===== src/rtl/seg_pkg.sv =====
// seg_pkg: shared 7-segment definitions for the scan decoder.
//   SEG_* constants are active-low segment patterns, bit order g..a (bit 6 = g).
//   seg_decode() maps a pattern to {recognised, digit}. Blank maps to {0, 4'h0}
//   and unknown patterns map to {0, 4'hF}.
// Build option: SEG_DECODE_HEX_EN adds the A,b,C,d,E,F glyphs as recognised.
//   With it, F decodes to 4'hF with recognised=1. Consumers must therefore use
//   the valid flag to detect errors, not the 4'hF value.
package seg_pkg;

   localparam logic [6:0] SEG_0     = 7'h40;
   localparam logic [6:0] SEG_1     = 7'h79;
   localparam logic [6:0] SEG_2     = 7'h24;
   localparam logic [6:0] SEG_3     = 7'h30;
   localparam logic [6:0] SEG_4     = 7'h19;
   localparam logic [6:0] SEG_5     = 7'h12;
   localparam logic [6:0] SEG_6     = 7'h02;
   localparam logic [6:0] SEG_7     = 7'h78;
   localparam logic [6:0] SEG_8     = 7'h00;
   localparam logic [6:0] SEG_9     = 7'h10;
   localparam logic [6:0] SEG_A     = 7'h08;
   localparam logic [6:0] SEG_B     = 7'h03;
   localparam logic [6:0] SEG_C     = 7'h46;
   localparam logic [6:0] SEG_D     = 7'h21;
   localparam logic [6:0] SEG_E     = 7'h06;
   localparam logic [6:0] SEG_F     = 7'h0E;
   localparam logic [6:0] SEG_BLANK = 7'h7F;

   typedef logic [3:0] digit_t;

   // Returns {recognised, digit}.
   function automatic logic [4:0] seg_decode(input logic [6:0] seg);
      logic [4:0] r;
      r = {1'b0, 4'hF};
      case (seg)
         SEG_0:     r = {1'b1, 4'h0};
         SEG_1:     r = {1'b1, 4'h1};
         SEG_2:     r = {1'b1, 4'h2};
         SEG_3:     r = {1'b1, 4'h3};
         SEG_4:     r = {1'b1, 4'h4};
         SEG_5:     r = {1'b1, 4'h5};
         SEG_6:     r = {1'b1, 4'h6};
         SEG_7:     r = {1'b1, 4'h7};
         SEG_8:     r = {1'b1, 4'h8};
         SEG_9:     r = {1'b1, 4'h9};
         SEG_BLANK: r = {1'b0, 4'h0};
`ifdef SEG_DECODE_HEX_EN
         SEG_A:     r = {1'b1, 4'hA};
         SEG_B:     r = {1'b1, 4'hB};
         SEG_C:     r = {1'b1, 4'hC};
         SEG_D:     r = {1'b1, 4'hD};
         SEG_E:     r = {1'b1, 4'hE};
         SEG_F:     r = {1'b1, 4'hF};
`endif
         default:   r = {1'b0, 4'hF};
      endcase
      return r;
   endfunction

endpackage


===== src/rtl/seg_dwell_filter.sv =====
// seg_dwell_filter: synchronises the AN/HEX bus and issues one capture strobe
// per stable dwell. This filters scanner ghosting and transition glitches.
// Ports:
//   clock, rst          system clock, async active-high reset
//   an_in, hex_in       raw active-low bus from the display scanner
//   capture             1-cycle strobe once the bus has held STABLE_CYCLES clocks
//   an_stable           synchronised anode value, valid when capture is high
//   hex_stable          synchronised segment value, valid when capture is high
module seg_dwell_filter #(
   parameter int STABLE_CYCLES = 16
) (
   input  logic       clock,
   input  logic       rst,
   input  logic [7:0] an_in,
   input  logic [7:0] hex_in,
   output logic       capture,
   output logic [7:0] an_stable,
   output logic [7:0] hex_stable
);

   localparam int CW = $clog2(STABLE_CYCLES + 1);

   logic [15:0]   s1_q, s1_d, s2_q, s2_d, prev_q, prev_d;
   logic [CW-1:0] cnt_q, cnt_d;

   always_comb begin
      s1_d   = {an_in, hex_in};
      s2_d   = s1_q;
      prev_d = s2_q;
      cnt_d  = cnt_q;
      if (s2_q != prev_q)
         cnt_d = '0;
      else if (cnt_q != CW'(STABLE_CYCLES))
         cnt_d = cnt_q + CW'(1);
   end

   // Saturation at STABLE_CYCLES keeps this to one strobe per dwell.
   assign capture    = (s2_q == prev_q) && (cnt_q == CW'(STABLE_CYCLES - 1));
   assign an_stable  = s2_q[15:8];
   assign hex_stable = s2_q[7:0];

   always_ff @(posedge clock or posedge rst) begin
      if (rst) begin
         s1_q   <= 16'hFFFF;
         s2_q   <= 16'hFFFF;
         prev_q <= 16'hFFFF;
         cnt_q  <= '0;
      end else begin
         s1_q   <= s1_d;
         s2_q   <= s2_d;
         prev_q <= prev_d;
         cnt_q  <= cnt_d;
      end
   end

endmodule


===== src/rtl/seg_scan_decoder.sv =====
// seg_scan_decoder: recovers 8 displayed digits from a multiplexed,
// active-low 7-segment bus (AN/HEX).
// Ports:
//   clock, rst      system clock, async active-high reset
//   an_in           anode enables, active-low (bit i low = digit i lit)
//   hex_in          segments, active-low: [6:0] = g..a, [7] = dp
//   digits          digit i value at [4i+3:4i] (4'hF = unrecognised)
//   dots            decimal point lit, per digit
//   valid           recognised and not stale, per digit
//   blank           last capture had all segments off, per digit
//   frame_valid     pulse: every FRAME_MASK digit captured since the last pulse
//   multi_an_err    pulse: a stable dwell had two or more anodes low
// Build option: SEG_DECODE_HEX_EN (see seg_pkg) enables hex glyph decode.
module seg_scan_decoder
   import seg_pkg::*;
#(
   parameter int         STABLE_CYCLES = 16,
   parameter int         STALE_CYCLES  = 1000000,
   parameter logic [7:0] FRAME_MASK    = 8'hFF
) (
   input  logic        clock,
   input  logic        rst,
   input  logic [7:0]  an_in,
   input  logic [7:0]  hex_in,
   output logic [31:0] digits,
   output logic [7:0]  dots,
   output logic [7:0]  valid,
   output logic [7:0]  blank,
   output logic        frame_valid,
   output logic        multi_an_err
);

   localparam int SW = $clog2(STALE_CYCLES + 1);

   logic       capture;
   logic [7:0] an_s, hex_s;

   seg_dwell_filter #(.STABLE_CYCLES(STABLE_CYCLES)) u_dwell (
      .clock      (clock),
      .rst        (rst),
      .an_in      (an_in),
      .hex_in     (hex_in),
      .capture    (capture),
      .an_stable  (an_s),
      .hex_stable (hex_s)
   );

   logic [7:0] an_low;
   logic       one_low, many_low, cap_one;
   logic [7:0] new_bit;
   logic [4:0] dec;

   assign an_low   = ~an_s;
   assign one_low  = (an_low != 8'h00) && ((an_low & (an_low - 8'd1)) == 8'h00);
   assign many_low = (an_low != 8'h00) && !one_low;
   assign cap_one  = capture && one_low;
   assign new_bit  = cap_one ? an_low : 8'h00;
   assign dec      = seg_decode(hex_s[6:0]);

   logic [31:0]         digits_q, digits_d;
   logic [7:0]          dots_q, dots_d, valid_q, valid_d, blank_q, blank_d;
   logic [7:0]          seen_q, seen_d;
   logic                frame_valid_q, frame_valid_d;
   logic                multi_an_err_q, multi_an_err_d;
   logic [7:0][SW-1:0]  stale_q, stale_d;

   always_comb begin
      digits_d       = digits_q;
      dots_d         = dots_q;
      valid_d        = valid_q;
      blank_d        = blank_q;
      seen_d         = seen_q;
      stale_d        = stale_q;
      frame_valid_d  = 1'b0;
      multi_an_err_d = capture && many_low;

      for (int i = 0; i < 8; i++) begin
         // Free-running saturating age. The expiry cycle drops only the flags.
         if (stale_q[i] != SW'(STALE_CYCLES))
            stale_d[i] = stale_q[i] + SW'(1);
         if (stale_q[i] == SW'(STALE_CYCLES - 1)) begin
            valid_d[i] = 1'b0;
            blank_d[i] = 1'b0;
         end
         // A capture overrides an expiry in the same cycle.
         if (new_bit[i]) begin
            digits_d[4*i +: 4] = dec[3:0];
            dots_d[i]          = ~hex_s[7];
            valid_d[i]         = dec[4];
            blank_d[i]         = (hex_s[6:0] == SEG_BLANK);
            stale_d[i]         = '0;
         end
      end

      // The completing capture clears seen instead of setting its own bit,
      // so the next frame starts empty.
      if (cap_one) begin
         if (((seen_q | new_bit) & FRAME_MASK) == FRAME_MASK) begin
            frame_valid_d = 1'b1;
            seen_d        = 8'h00;
         end else begin
            seen_d = seen_q | new_bit;
         end
      end
   end

   always_ff @(posedge clock or posedge rst) begin
      if (rst) begin
         digits_q       <= '0;
         dots_q         <= '0;
         valid_q        <= '0;
         blank_q        <= '0;
         seen_q         <= '0;
         stale_q        <= '0;
         frame_valid_q  <= 1'b0;
         multi_an_err_q <= 1'b0;
      end else begin
         digits_q       <= digits_d;
         dots_q         <= dots_d;
         valid_q        <= valid_d;
         blank_q        <= blank_d;
         seen_q         <= seen_d;
         stale_q        <= stale_d;
         frame_valid_q  <= frame_valid_d;
         multi_an_err_q <= multi_an_err_d;
      end
   end

   assign digits       = digits_q;
   assign dots         = dots_q;
   assign valid        = valid_q;
   assign blank        = blank_q;
   assign frame_valid  = frame_valid_q;
   assign multi_an_err = multi_an_err_q;

endmodule

===== config.mk =====
export PLATFORM = asap7
export DESIGN_NAME = seg_scan_decoder
export DESIGN_NICKNAME = d
export VERILOG_FILES = /design/src/rtl/seg_pkg.sv /design/src/rtl/seg_dwell_filter.sv /design/src/rtl/seg_scan_decoder.sv
export SDC_FILE = /design/constraint.sdc
export NUM_CORES = 1
export LEC_CHECK = 0
export ABC_AREA = 0
export BUFFER_PORTS_ARGS = -buffer_cell BUFx4_ASAP7_75t_R
export CAP_MARGIN = 25
export CELL_PAD_IN_SITES_DETAIL_PLACEMENT = 1
export CELL_PAD_IN_SITES_GLOBAL_PLACEMENT = 1
export CORE_ASPECT_RATIO = 1.75
export CORE_MARGIN = 1
export CORE_UTILIZATION = 40
export CORNER = TC
export CTS_CLUSTER_SIZE = 25
export DETAILED_ROUTE_END_ITERATION = 6
export HOLD_SLACK_MARGIN = 15.0
export PLACE_DENSITY_LB_ADDON = 0.1
export SYNTH_ARGS = -nofsm -noshare
export SYNTH_HDL_FRONTEND = slang
export SYNTH_HIERARCHICAL = 1
export SYNTH_MINIMUM_KEEP_SIZE = 0
export SYNTH_SLANG_ARGS = --single-unit

===== constraint.sdc =====
# times in ps, capacitances in fF
create_clock -name clock -period 2270 [get_ports clock]
set_clock_uncertainty 15 [all_clocks]
set_input_delay 681 -clock clock [delete_from_list [all_inputs] [get_ports clock]]
set_output_delay 681 -clock clock [all_outputs]
set_load 10 [all_outputs]

**Word level (Yosys, flattened, before mapping)**

Cells that the tools add are included.

- Register bits after elaboration: 279
- Latch bits: 0
- Bits in writable memories: 0
- Bits in read-only memories: 0
- Output and inout bits: 58
- Memories: 0

- Add/subtract/negate cells: 10
- Multipliers: 0
- Div/mod/pow operators: 0
- Order comparisons: 0
- Equality and inequality tests: 31
- Shift-type cells: 0
- Mux-type cells: 47
- Bitwise logic cells: 4
- Reduce and logical (&&, ||, !) cells: 26

Operator list:

| operator | count |
|---|---|
| $mux 20 | 16 |
| $add 20x1->20 const B | 8 |
| $eq 20x20->1 const B | 8 |
| $ne 20x20->1 const B | 8 |
| $pmux 5 s11 | 1 |
| $reduce_bool 2->1 | 17 |
| $eq 7x7->1 const B | 4 |
| $mux 1 | 26 |
| $eq 7x5->1 const B | 3 |
| $eq 16x16->1 | 1 |
| $mux 8 | 2 |
| $ne 16x16->1 | 1 |
| $eq 7x6->1 const B | 2 |
| $mux 5 | 2 |
| $and 8x8->8 | 1 |
| $eq 8x8->1 const B | 1 |
| $logic_not 8->1 | 1 |
| $not 8->8 | 1 |
| $or 8x8->8 | 1 |
| $reduce_bool 8->1 | 1 |
| $sub 8x1->8 const B | 1 |
| $eq 7x2->1 const B | 1 |
| $logic_not 7->1 | 1 |
| $add 5x1->5 const B | 1 |
| other kinds (5) | 9 |

**Logic depth before layout (Yosys ltp)**

Gate-level depths: netlist (run 1).

- Word-level depth: 11
- Depth in mapped cells: 10

**By module**

Netlist (run 1), hierarchy kept.

By module, submodules not included:

| module | instances | cells each | area an instance (um^2) | sequential area each (um^2) |
|---|---|---|---|---|
| seg_scan_decoder | 1 | 1089 | 164.667 | 85.672 |
| seg_dwell_filter | 1 | 124 | 26.711 | 20.091 |

**Worst setup path after synthesis (run 1)**

Ideal clock, no wire load.

- Path kind: reg-to-output
- Start: register blank_q[0], in the netlist blank[0]
- End: output port blank[0]
- Data arrival time: 110.9 ps
- Path slack: 1463.1 ps
- Cell stages (with the launch flop): 2
- Path through: DFFASRHQNx1 INVx1

RTL lines:

| item | line | RTL |
|---|---|---|
| start: declaration | seg_scan_decoder.sv:61 | `logic [7:0] dots_q, dots_d, valid_q, valid_d, blank_q, blank_d;` |
| start signal: assignment | seg_scan_decoder.sv:121 | `blank_q <= blank_d;` |
| end: declaration | seg_scan_decoder.sv:28 | `output logic [7:0] blank,` |

No word-level cell between the ends.

==> results of run 1 <==
-- area by class of cell --
| cell class | count | area [um2] |
|---|---|---|
| Fill cell | 2922 | 249 |
| Sequential cell | 279 | 106 |
| Multi-Input combinational cell | 729 | 75.6 |
| Tie cell | 279 | 12.2 |
| Timing Repair Buffer | 80 | 8.50 |
| Inverter | 166 | 7.32 |
| Tap cell | 212 | 6.18 |
| Clock buffer | 24 | 6.17 |
| Clock inverter | 4 | 0.583 |
-- cell families after synthesis --
family          after synthesis
xor+xnor                     65
flops                       279
fa+ha+maj                     1
simple gates                508
buf+inv                     203
other cells                   2
compound gates              155
-- sequential cells by signal (all words and copies together), names as in the netlist --
name and flops:
blank 8, digits 32, dots 8, frame_valid 1, multi_an_err 1, seen_q 8, stale_q 160, u_dwell/cnt_q 5
u_dwell/prev_d 16, u_dwell/prev_q 16, u_dwell/s1_q 16, valid 8
-- worst paths after layout --
kind / start / endpoint / slack, ps
worst min register to register: u_dwell/s1_q[1] / u_dwell/prev_d[1] / 27
max in group clock: dots[4] / dots[4] / 1368
worst max-delay path: rst / stale_q[145] / 1290
worst min-delay path: u_dwell/s1_q[1] / u_dwell/prev_d[1] / 27
min in group asynchronous: rst / digits[2] / 609
worst max register to register: u_dwell/prev_d[0] / valid[1] / 1769
-- power by group through the flow --
stage	sequential (mW)	clock [mW]	combinational, mW
finish	0.0906	0.109	0.0123
detailed placement	0.0930	0	0.0120
global placement	0.0930	0	0.0119
CTS	0.0907	0.112	0.0120
global route	0.0905	0.115	0.0133
floorplan	0.0931	0	0.00973
-- layout by cell type (no fill, tap or decap), types with 3 or more instances in the layout --
master,synthesis,layout
AND3x1,119,119
BUFx16f,0,14
AND4x1,27,27
DFFASRHQNx1,279,279
XNOR2x2,22,22
BUFx8,0,8
TIEHIx1,2,279
NOR2x1,18,18
AND5x1,5,5
AND4x2,4,4
NAND2x1,81,81
OAI21x1,52,52
XOR2x2,34,34
OA211x2,16,16
OR2x2,38,38
BUFx3,1,3
OR4x1,32,32
NOR3x1,5,5
NAND3x1,5,5
OA21x2,31,31
OR3x1,68,68
XNOR2x1,9,9
OR5x1,21,21
AO21x1,14,14
AOI21x1,34,34
INVx1,166,164
AND2x2,83,83
BUFx4,0,75
-- worst max-delay path: stages --
cell	delay [ps]
BUFx4	26
INVx4	40
BUFx6f	64
BUFx3	90
BUFx24	51
-- through the flow --
| step | setup slack, ps | power (mW) | utilization, % |
|---|---|---|---|
| floorplan | 952 | 0.103 | - |
| global placement | 1257 | 0.105 | 45.6 |
| detailed placement | 1266 | 0.105 | 45.6 |
| CTS | 1353 | 0.214 | 47.1 |
| global route | 1276 | 0.219 | 47.2 |
| finish | 1290 | 0.212 | 47.2 |
-- per-layer routing --
layer | vias up | part of all wire [%]
M7 | - | 0
M6 | 0 | 0
M5 | 0 | 2.0
M4 | 47 | 5.3
M3 | 339 | 56
M2 | 7003 | 36
M1 | 4420 | -
==> flow_metrics.py, run 1 <==
metrics = {
    "outcome": {
        "status": "finished clean",
    },
    "sta": {
        "setup_viol": 0,
        "whs_ps": 27.0,
        "tightest_slew_ps": 316,
        "rsz0062_at_grt": "no",
        "tns_ps": 0,
        "timing.slew.headroom_pct": 1.18,
        "fin_crit_sh_pct": 43.2,
        "fin_crit_ps": 980,
        "timing.final.hold_violations": 0,
        "slew_viol_final": 0,
        "fmax_ghz": 1.02,
    },
    "place": {
        "detailed_place_hpwl_um": 2570,
        "dp_cells": 1744,
        "io_buffers": 75,
        "gp_congestion": 0.537,
        "dpl_cell_area_um2": 215,
    },
    "power": {
        "cellPowerDensity_nw_per_um2": 954,
        "internal_power_mw": 0.150,
        "switching_share_pct": 29.1,
        "ir_drop_v": 0.000949,
        "pwr-share-seq_pct": 42.7,
        "pwr-share-clk_pct": 51.5,
        "power_switching_mw": 0.0616,
        "p_leak_nw": 165,
        "comb_power_share_pct": 5.8,
    },
    "die": {
        "initial_utilization_pct": 40.6,
        "die_h_um": 30.9,
        "fp.dieArea_um2": 573,
        "core_um2": 471,
        "die_w_um": 18.5,
        "num_rows": 106,
        "ioPinCount": 76,
    },
    "cells_and_area": {
        "syn_to_final_growth_pct": 16.1,
        "layout-drive-gt1-share_pct": 22.2,
        "fin_area_um2": 222,
        "instances_no_fill": 1773,
        "num-nets-final": 1569,
        "diodes": 0,
    },
    "logic_synthesis": {
        "synth_seq_area_share_pct": 55.3,
        "synth_top_area_share_pct": 55.3,
        "synth_xor_area_share_pct": 5.52,
        "synth_cells": 1213,
        "synth-async-reset-ratio_pct": 100,
        "synth-compound-area-share_pct": 9.17,
        "synthTopCellsByCount": "DFFASRHQNx1, INVx1, AND3x1, AND2x2, NAND2x1",
        "ys_warn_count": 33,
        "synth_most_common_cell": "DFFASRHQNx1",
        "yosys.area.top_type": "DFFASRHQNx1",
        "yosys_register_bits": 279,
        "synth_fa_ha_area_share_pct": 0.0686,
        "synth_ff_type": "DFFASRHQNx1",
        "synth_area_leaders": "DFFASRHQNx1, AND3x1, AND2x2",
        "synth-simple-area-share_pct": 24.7,
        "yosysUniqueCellTypes": 34,
        "synth_comb_area_leader": "simple AND/OR/NAND/NOR gates",
        "avgSynthCellArea_um2": 0.158,
        "syn_area_um2": 191,
    },
    "global_route": {
        "grt_max_degree": 103,
        "grt_use_m3_pct": 18.2,
        "grt_pass1_wl_um": 5970,
        "track_usage_pct": 7.82,
        "m4_usage_pct": 1.40,
        "grt_pass1_vias": 11500,
        "grt_overflow": 0,
        "grt-busiest-layer": "M3",
        "grtUsagem2_pct": 16.5,
    },
    "drt": {
        "drt_iter0_drc": 303,
        "drt.antenna.violating_nets": 0,
        "wl_um": 3720,
        "wl_per_cell_um": 2.10,
        "drc": 0,
        "m4WireLength_um": 197,
        "wl_m2_um": 1360,
        "drt_first_pass_iters": 3,
        "routed_via_density": 6.66,
        "num_vias": 11800,
        "wl_m3_um": 2090,
    },
    "run": {
        "maxCapViolCount": 0,
    },
    "clock_tree": {
        "cts-resized-gates": 0,
        "cts_tree": "done",
        "root_buffer": "BUFx8",
        "holdBufCountCts": 0,
        "cts.sink_count": 279,
        "cts_made_buffers": 16,
        "clkSlewWorstSetupHoldPaths_ps": 18,
        "cts.path.max_buffers": 3,
        "cts_setup_buffers": 0,
        "clock_latency_ps": 88,
        "htree_levels": 1,
    },
    "critical_path": {
        "critPathKind": "input port to asynchronous set/reset pin",
        "rr_worst_depth": 8,
        "crit_arrival_ps": 1067,
        "critPathMaxFanout": 102,
        "cp-start-kind": "input port",
        "cp.required_ps": 2357,
        "crit_path_end_kind": "asynchronous set/reset pin",
    },
    "min_path": {
        "min_path_cells": 1,
        "hp-class": "register to register",
    },
}
(Power assumes the default switching activity.)
==> inputs of run 2 (changes only) <==
--- a/config.mk
+++ b/config.mk
@@ -5,7 +5,7 @@
 export SDC_FILE = /design/constraint.sdc
 export NUM_CORES = 1
 export LEC_CHECK = 0
-export ABC_AREA = 0
+export ABC_AREA = 1
 export BUFFER_PORTS_ARGS = -buffer_cell BUFx4_ASAP7_75t_R
 export CAP_MARGIN = 25
 export CELL_PAD_IN_SITES_DETAIL_PLACEMENT = 1
==> constraint.sdc (replaced) <==
# times in ps, capacitances in fF
create_clock -name clock -period 1023 [get_ports clock]
set_clock_uncertainty 15 [all_clocks]
set_input_delay 306.9 -clock clock [delete_from_list [all_inputs] [get_ports clock]]
set_output_delay 306.9 -clock clock [all_outputs]
set_load 10 [all_outputs]
==> run 2 against run 1 <==
Clock-buffer cell count grew 1. Hold slack lost 2.0 ps. Die area grew 4.3%. Critical path depth shrank 3. Combinational power grew 120%. Via count grew 5.7%. Largest power group unchanged. Critical endpoint is now digits[0]. Area after synthesis grew 4.8%. Sequential share of layout area shrank 1.9 points. Global-route usage is essentially flat. Flip-flop and latch count is the same. First-iteration DRC count shrank 20%.
==> flow_metrics.py, run 2 <==
metrics = {
    "critical_path": {
        "rr_worst_depth": 11,
        "critPathSlowestCell": "DFFASRHQNx1",
        "cp_num_cells": 2,
        "path_buf_inv": 2,
        "r2r-start": "u_dwell/prev_d[11]",
        "crit_path_end": "digits[0]",
        "cp-startpoint": "digits[0]",
        "crit_family": "buffers and inverters",
        "critPathKind": "register to output pin",
        "crit_path_end_kind": "output pin",
        "regToRegEndpoint": "stale_q[49]",
        "r2r_setup_slack_ps": 522,
        "cp-start-kind": "register",
        "cp.required_ps": 701,
        "crit_arrival_ps": 211,
        "crit_chain": "INVx1 > BUFx4",
        "critPathMaxFanout": 2,
        "crit_path_max_incr_delay_ps": 57,
    },
    "logic_synthesis": {
        "yosysUniqueCellTypes": 35,
        "synth_seq_area_share_pct": 52.8,
        "ys_warn_count": 33,
        "synth_most_common_cell": "DFFASRHQNx1",
        "synth_cells": 1376,
        "avgSynthCellArea_um2": 0.146,
        "syn_area_um2": 200,
        "synthTopCellsByCount": "DFFASRHQNx1, INVx1, NAND2x1, AND3x1, NOR2x1",
        "yosys.area.top_type": "DFFASRHQNx1",
        "synth_area_leaders": "DFFASRHQNx1, NAND2x1, INVx1",
        "synth_top_area_share_pct": 52.8,
        "synth_ff_type": "DFFASRHQNx1",
        "synth-async-reset-ratio_pct": 100,
        "yosys_register_bits": 279,
    },
    "power": {
        "internal_power_mw": 0.335,
        "power_switching_mw": 0.139,
        "pwr-share-seq_pct": 42.5,
        "cellPowerDensity_nw_per_um2": 2040,
        "p_leak_nw": 168,
        "switching_share_pct": 29.3,
        "pwr-share-clk_pct": 51.7,
        "comb_power_share_pct": 5.8,
        "ir_drop_v": 0.00115,
    },
    "sta": {
        "slew_viol_final": 0,
        "fmax_ghz": 1.88,
        "setup_viol": 0,
        "fin_crit_ps": 532,
        "rsz0062_at_grt": "no",
        "tns_ps": 0,
        "tightest_slew_ps": 237,
        "whs_ps": 25.0,
        "fin_crit_sh_pct": 52.1,
        "timing.final.hold_violations": 0,
        "timing.slew.headroom_pct": 26.0,
    },
    "clock_tree": {
        "clock_latency_ps": 87,
        "cts.path.max_buffers": 3,
        "root_buffer": "BUFx8",
        "clkSlewWorstSetupHoldPaths_ps": 20,
        "cts_setup_buffers": 0,
        "htree_levels": 1,
        "cts_tree": "done",
        "cts.sink_count": 279,
        "cts_made_buffers": 16,
        "holdBufCountCts": 0,
        "cts-resized-gates": 0,
    },
    "cells_and_area": {
        "num-nets-final": 1748,
        "layout-drive-gt1-share_pct": 14.1,
        "syn_to_final_growth_pct": 15.6,
        "largest_register": "stale_q",
        "largest_register_ffs": 160,
        "fillers": 3185,
        "diodes": 0,
        "final_cell_mix": "DFFASRHQNx1, TIEHIx1, INVx1",
    },
    "global_route": {
        "grt_max_degree": 96,
        "grt_pass1_wl_um": 6270,
        "grt_overflow": 0,
        "grt_pass1_vias": 12600,
        "track_usage_pct": 7.82,
    },
    "die": {
        "core_um2": 496,
        "initial_utilization_pct": 40.4,
        "fp.dieArea_um2": 598,
        "ioPinCount": 76,
        "die_w_um": 18.9,
        "num_rows": 109,
        "die_h_um": 31.6,
    },
    "drt": {
        "drt_first_pass_iters": 3,
        "m4WireLength_um": 183,
        "num_vias": 12500,
        "wl_m3_um": 2140,
        "wl_m2_um": 1450,
        "routed_via_density": 6.37,
        "drc": 0,
        "drt_iter0_drc": 241,
        "drt.antenna.violating_nets": 0,
        "wl_per_cell_um": 1.95,
        "wl_um": 3820,
    },
    "min_path": {
        "min_path_cells": 1,
        "hp-class": "register to register",
    },
    "place": {
        "io_buffers": 75,
        "detailed_place_hpwl_um": 2780,
        "gp_congestion": 0.551,
    },
    "run": {
        "maxCapViolCount": 0,
    },
    "outcome": {
        "status": "finished clean",
    },
}
## run 2: kinds of logic after synthesis
family	synth area share (%)
AO/OA/AOI/OAI	11.5
XOR/XNOR	1.88
buffers and inverters	6.87
flip-flops	52.8
other	0.0436
AND/OR/NAND/NOR	26.9
## run 2: power groups by stage
stage	combinational (mW)	sequential (mW)	clock, mW
2_1_floorplan	0.0219	0.207	0
3_3_place_gp	0.0274	0.206	0
3_5_place_dp	0.0276	0.207	0
4_1_cts	0.0276	0.201	0.249
5_1_grt	0.0298	0.201	0.258
6_report	0.0276	0.201	0.245
## run 2: how the worst min path moves through the flow
stage                           startpoint            endpoint  slack [ps]
after floorplan            u_dwell/s1_q[0]   u_dwell/prev_d[0]          32
after global placement     u_dwell/s1_q[3]   u_dwell/prev_d[3]          32
after detailed placement   u_dwell/s1_q[3]   u_dwell/prev_d[3]          32
after CTS                 u_dwell/s1_q[11]  u_dwell/prev_d[11]          26
after global routing      u_dwell/s1_q[11]  u_dwell/prev_d[11]          26
final                     u_dwell/s1_q[11]  u_dwell/prev_d[11]          25
## run 2: cell type report
class	instances	area (um2)	share of cell area, %
clock buffer	25	6.30	2.72
sequential	279	106	45.6
tie	279	12.2	5.27
clock inverter	3	0.350	0.151
tap	218	6.36	2.74
timing repair buffer	79	8.06	3.48
inverter	267	11.9	5.12
multi-input combinational	808	80.8	34.9
## run 2: routing by layer
layer	part of all wire [%]	vias up	global-route usage (%)
M1	-	4790	-
M2	38	7294	16.6
M3	56	355	18.5
M4	4.8	40	1.33
M5	1.3	0	1.16
M6	0	0	0
M7	0	-	0
## run 2: worst reg2reg max path, stage delays in order, from the launching register on
cell	delay [ps]
DFFASRHQNx1	69
XNOR2x1	28
NAND2x1	17
NOR2x1	19
NAND2x2	30
NOR3x1	34
NAND3x2	60
INVx3	33
NAND2x2	58
INVx2	67
AOI21x1	24
OA21x2	24
## run 2: per-stage QoR
| stage | instances | power (mW) | cell area [um2] | util [%] | worst slack, ps |
|---|---|---|---|---|---|
| floorplan | 1653 | 0.229 | 213 | - | 79.5 |
| global placement | 1930 | 0.234 | 225 | 45.4 | 486 |
| detailed placement | 1930 | 0.234 | 225 | 45.4 | 480 |
| CTS | 1958 | 0.479 | 232 | 46.7 | 485 |
| global route | 1958 | 0.489 | 232 | 46.7 | 481 |
| finish | 1958 | 0.474 | 232 | 46.7 | 491 |
==> inputs of run 3 (changes only) <==
==> constraint.sdc (replaced) <==
# times in ps, capacitances in fF
create_clock -name clock -period 490 [get_ports clock]
set_clock_uncertainty 15 [all_clocks]
set_input_delay 147 -clock clock [delete_from_list [all_inputs] [get_ports clock]]
set_output_delay 147 -clock clock [all_outputs]
set_load 10 [all_outputs]
==> run 3 against run 2 <==
Sequential share of layout area shrank 0.18 points. Register-to-register slack worse by 470 ps. Final area grew 0.40%.
==> flow_metrics.py, run 3 (synthesized netlist as in run 2, its figures left out) <==
metrics = {
    "die": {
        "fp.dieArea_um2": 598,
        "core_um2": 496,
        "num_rows": 109,
        "die_h_um": 31.6,
        "initial_utilization_pct": 40.4,
        "die_w_um": 18.9,
        "ioPinCount": 76,
    },
    "critical_path": {
        "crit_path_max_incr_delay_ps": 65,
        "crit_path_end_kind": "register",
        "critPathSlowestCell": "DFFASRHQNx1",
        "crit_arrival_ps": 483,
        "worst_path_most_repeated_cell": "NOR2x2",
        "critPathKind": "register to register",
        "cp.required_ps": 537,
        "critPathMaxFanout": 15,
        "cp-start-kind": "register",
        "crit_chain": "INVx1 > NAND2x2 > NOR2x2 > AOI21x1 > NOR2x2 > NAND3x2 > BUFx3 > NOR2x2 > BUFx3 > AO21x1 > OAI22x1",
    },
    "drt": {
        "drc": 0,
        "drt.antenna.violating_nets": 0,
        "wl_per_cell_um": 2.01,
        "routed_via_density": 6.38,
        "drt_first_pass_iters": 4,
        "num_vias": 12600,
        "drt_iter0_drc": 225,
        "wl_um": 3960,
    },
    "sta": {
        "slew_viol_final": 0,
        "fmax_ghz": 2.29,
        "tightest_slew_ps": 155,
        "fin_crit_ps": 436,
        "whs_ps": 27.7,
        "timing.final.hold_violations": 0,
        "tns_ps": 0,
        "setup_viol": 0,
        "timing.slew.headroom_pct": 51.7,
        "fin_crit_sh_pct": 89.0,
        "rsz0062_at_grt": "no",
    },
    "cells_and_area": {
        "largest_register": "stale_q",
        "largest_register_ffs": 160,
        "utilization_pct": 46.9,
        "num-nets-final": 1760,
        "syn_to_final_growth_pct": 16.1,
        "diodes": 0,
        "layout-drive-gt1-share_pct": 14.6,
        "final_cell_mix": "DFFASRHQNx1, TIEHIx1, INVx1",
    },
    "place": {
        "gp_congestion": 0.560,
        "detailed_place_hpwl_um": 2950,
        "io_buffers": 75,
    },
    "outcome": {
        "status": "finished clean",
    },
    "clock_tree": {
        "clkSlewWorstSetupHoldPaths_ps": 17,
        "cts_made_buffers": 16,
        "cts.path.max_buffers": 3,
        "cts_tree": "done",
        "htree_levels": 1,
        "clock_latency_ps": 86,
        "root_buffer": "BUFx8",
        "cts_setup_buffers": 0,
        "cts-resized-gates": 0,
        "cts.sink_count": 279,
        "holdBufCountCts": 0,
    },
    "power": {
        "p_leak_nw": 170,
        "ir_drop_v": 0.00198,
        "finalPower_mw": 0.972,
        "cellPowerDensity_nw_per_um2": 4180,
    },
    "min_path": {
        "hp-class": "register to register",
    },
    "global_route": {
        "grt_overflow": 0,
        "grt_pass1_wl_um": 6410,
        "grt_max_degree": 65,
        "grt_pass1_vias": 12500,
        "track_usage_pct": 8.08,
    },
    "run": {
        "maxCapViolCount": 0,
    },
}
run 3: cell type report:
type	instances	area [um2]
Sequential cell	279	106
Multi-Input combinational cell	808	80.8
Timing Repair Buffer	91	9.29
Fill cell	3203	263
Clock inverter	1	0.0729
Tap cell	218	6.36
Inverter	267	11.9
Clock buffer	26	6.24
Tie cell	279	12.2
run 3: worst paths after layout:
path	endpoint	start	cells after the start	slack, ps
min in group asynchronous	dots[6]	rst	2	59
worst max-delay path	blank[1]	u_dwell/prev_d[9]	11	54
max in group asynchronous	u_dwell/s1_q[13]	rst	3	254
worst min-delay path	u_dwell/prev_d[3]	u_dwell/s1_q[3]	1	28
worst min register to register	u_dwell/prev_d[3]	u_dwell/s1_q[3]	1	28
worst max register to register	blank[1]	u_dwell/prev_d[9]	11	54
run 3: power breakdown:
group	switching [mW]	leakage (nW)	internal (mW)	total, mW
clock network	0.230	9.56	0.263	0.493
registers	0.00376	42.8	0.417	0.420
logic	0.0459	118	0.0120	0.0581
total	0.280	170	0.692	0.972
run 3: per-stage QoR:
stage                     worst slack (ps)  cells  cell area [um2]
final                                 53.8   1969              233
after global routing                  39.3   1969              233
after CTS                             50.8   1969              233
after detailed placement              59.6   1942              226
after global placement                65.5   1942              226
after floorplan                       25.5   1653              213
run 3: worst max-delay path, delay by kind of cell, from the launching register on:
kind / cells / cell delay (ps)
simple gates: 5 / 131
flops: 1 / 65
buf+inv: 3 / 121
compound gates: 3 / 70
run 3: routing by layer:
metal / GRT usage [%] / routed length [um] / vias to the layer above
M4: 1.25 / 172 / 42
M6: 0 / 0 / 0
M2: 16.7 / 1450 / 7387
M5: 1.25 / 60 / 0
M1: - / - / 4813
M3: 19.5 / 2280 / 317
M7: 0 / 0 / -
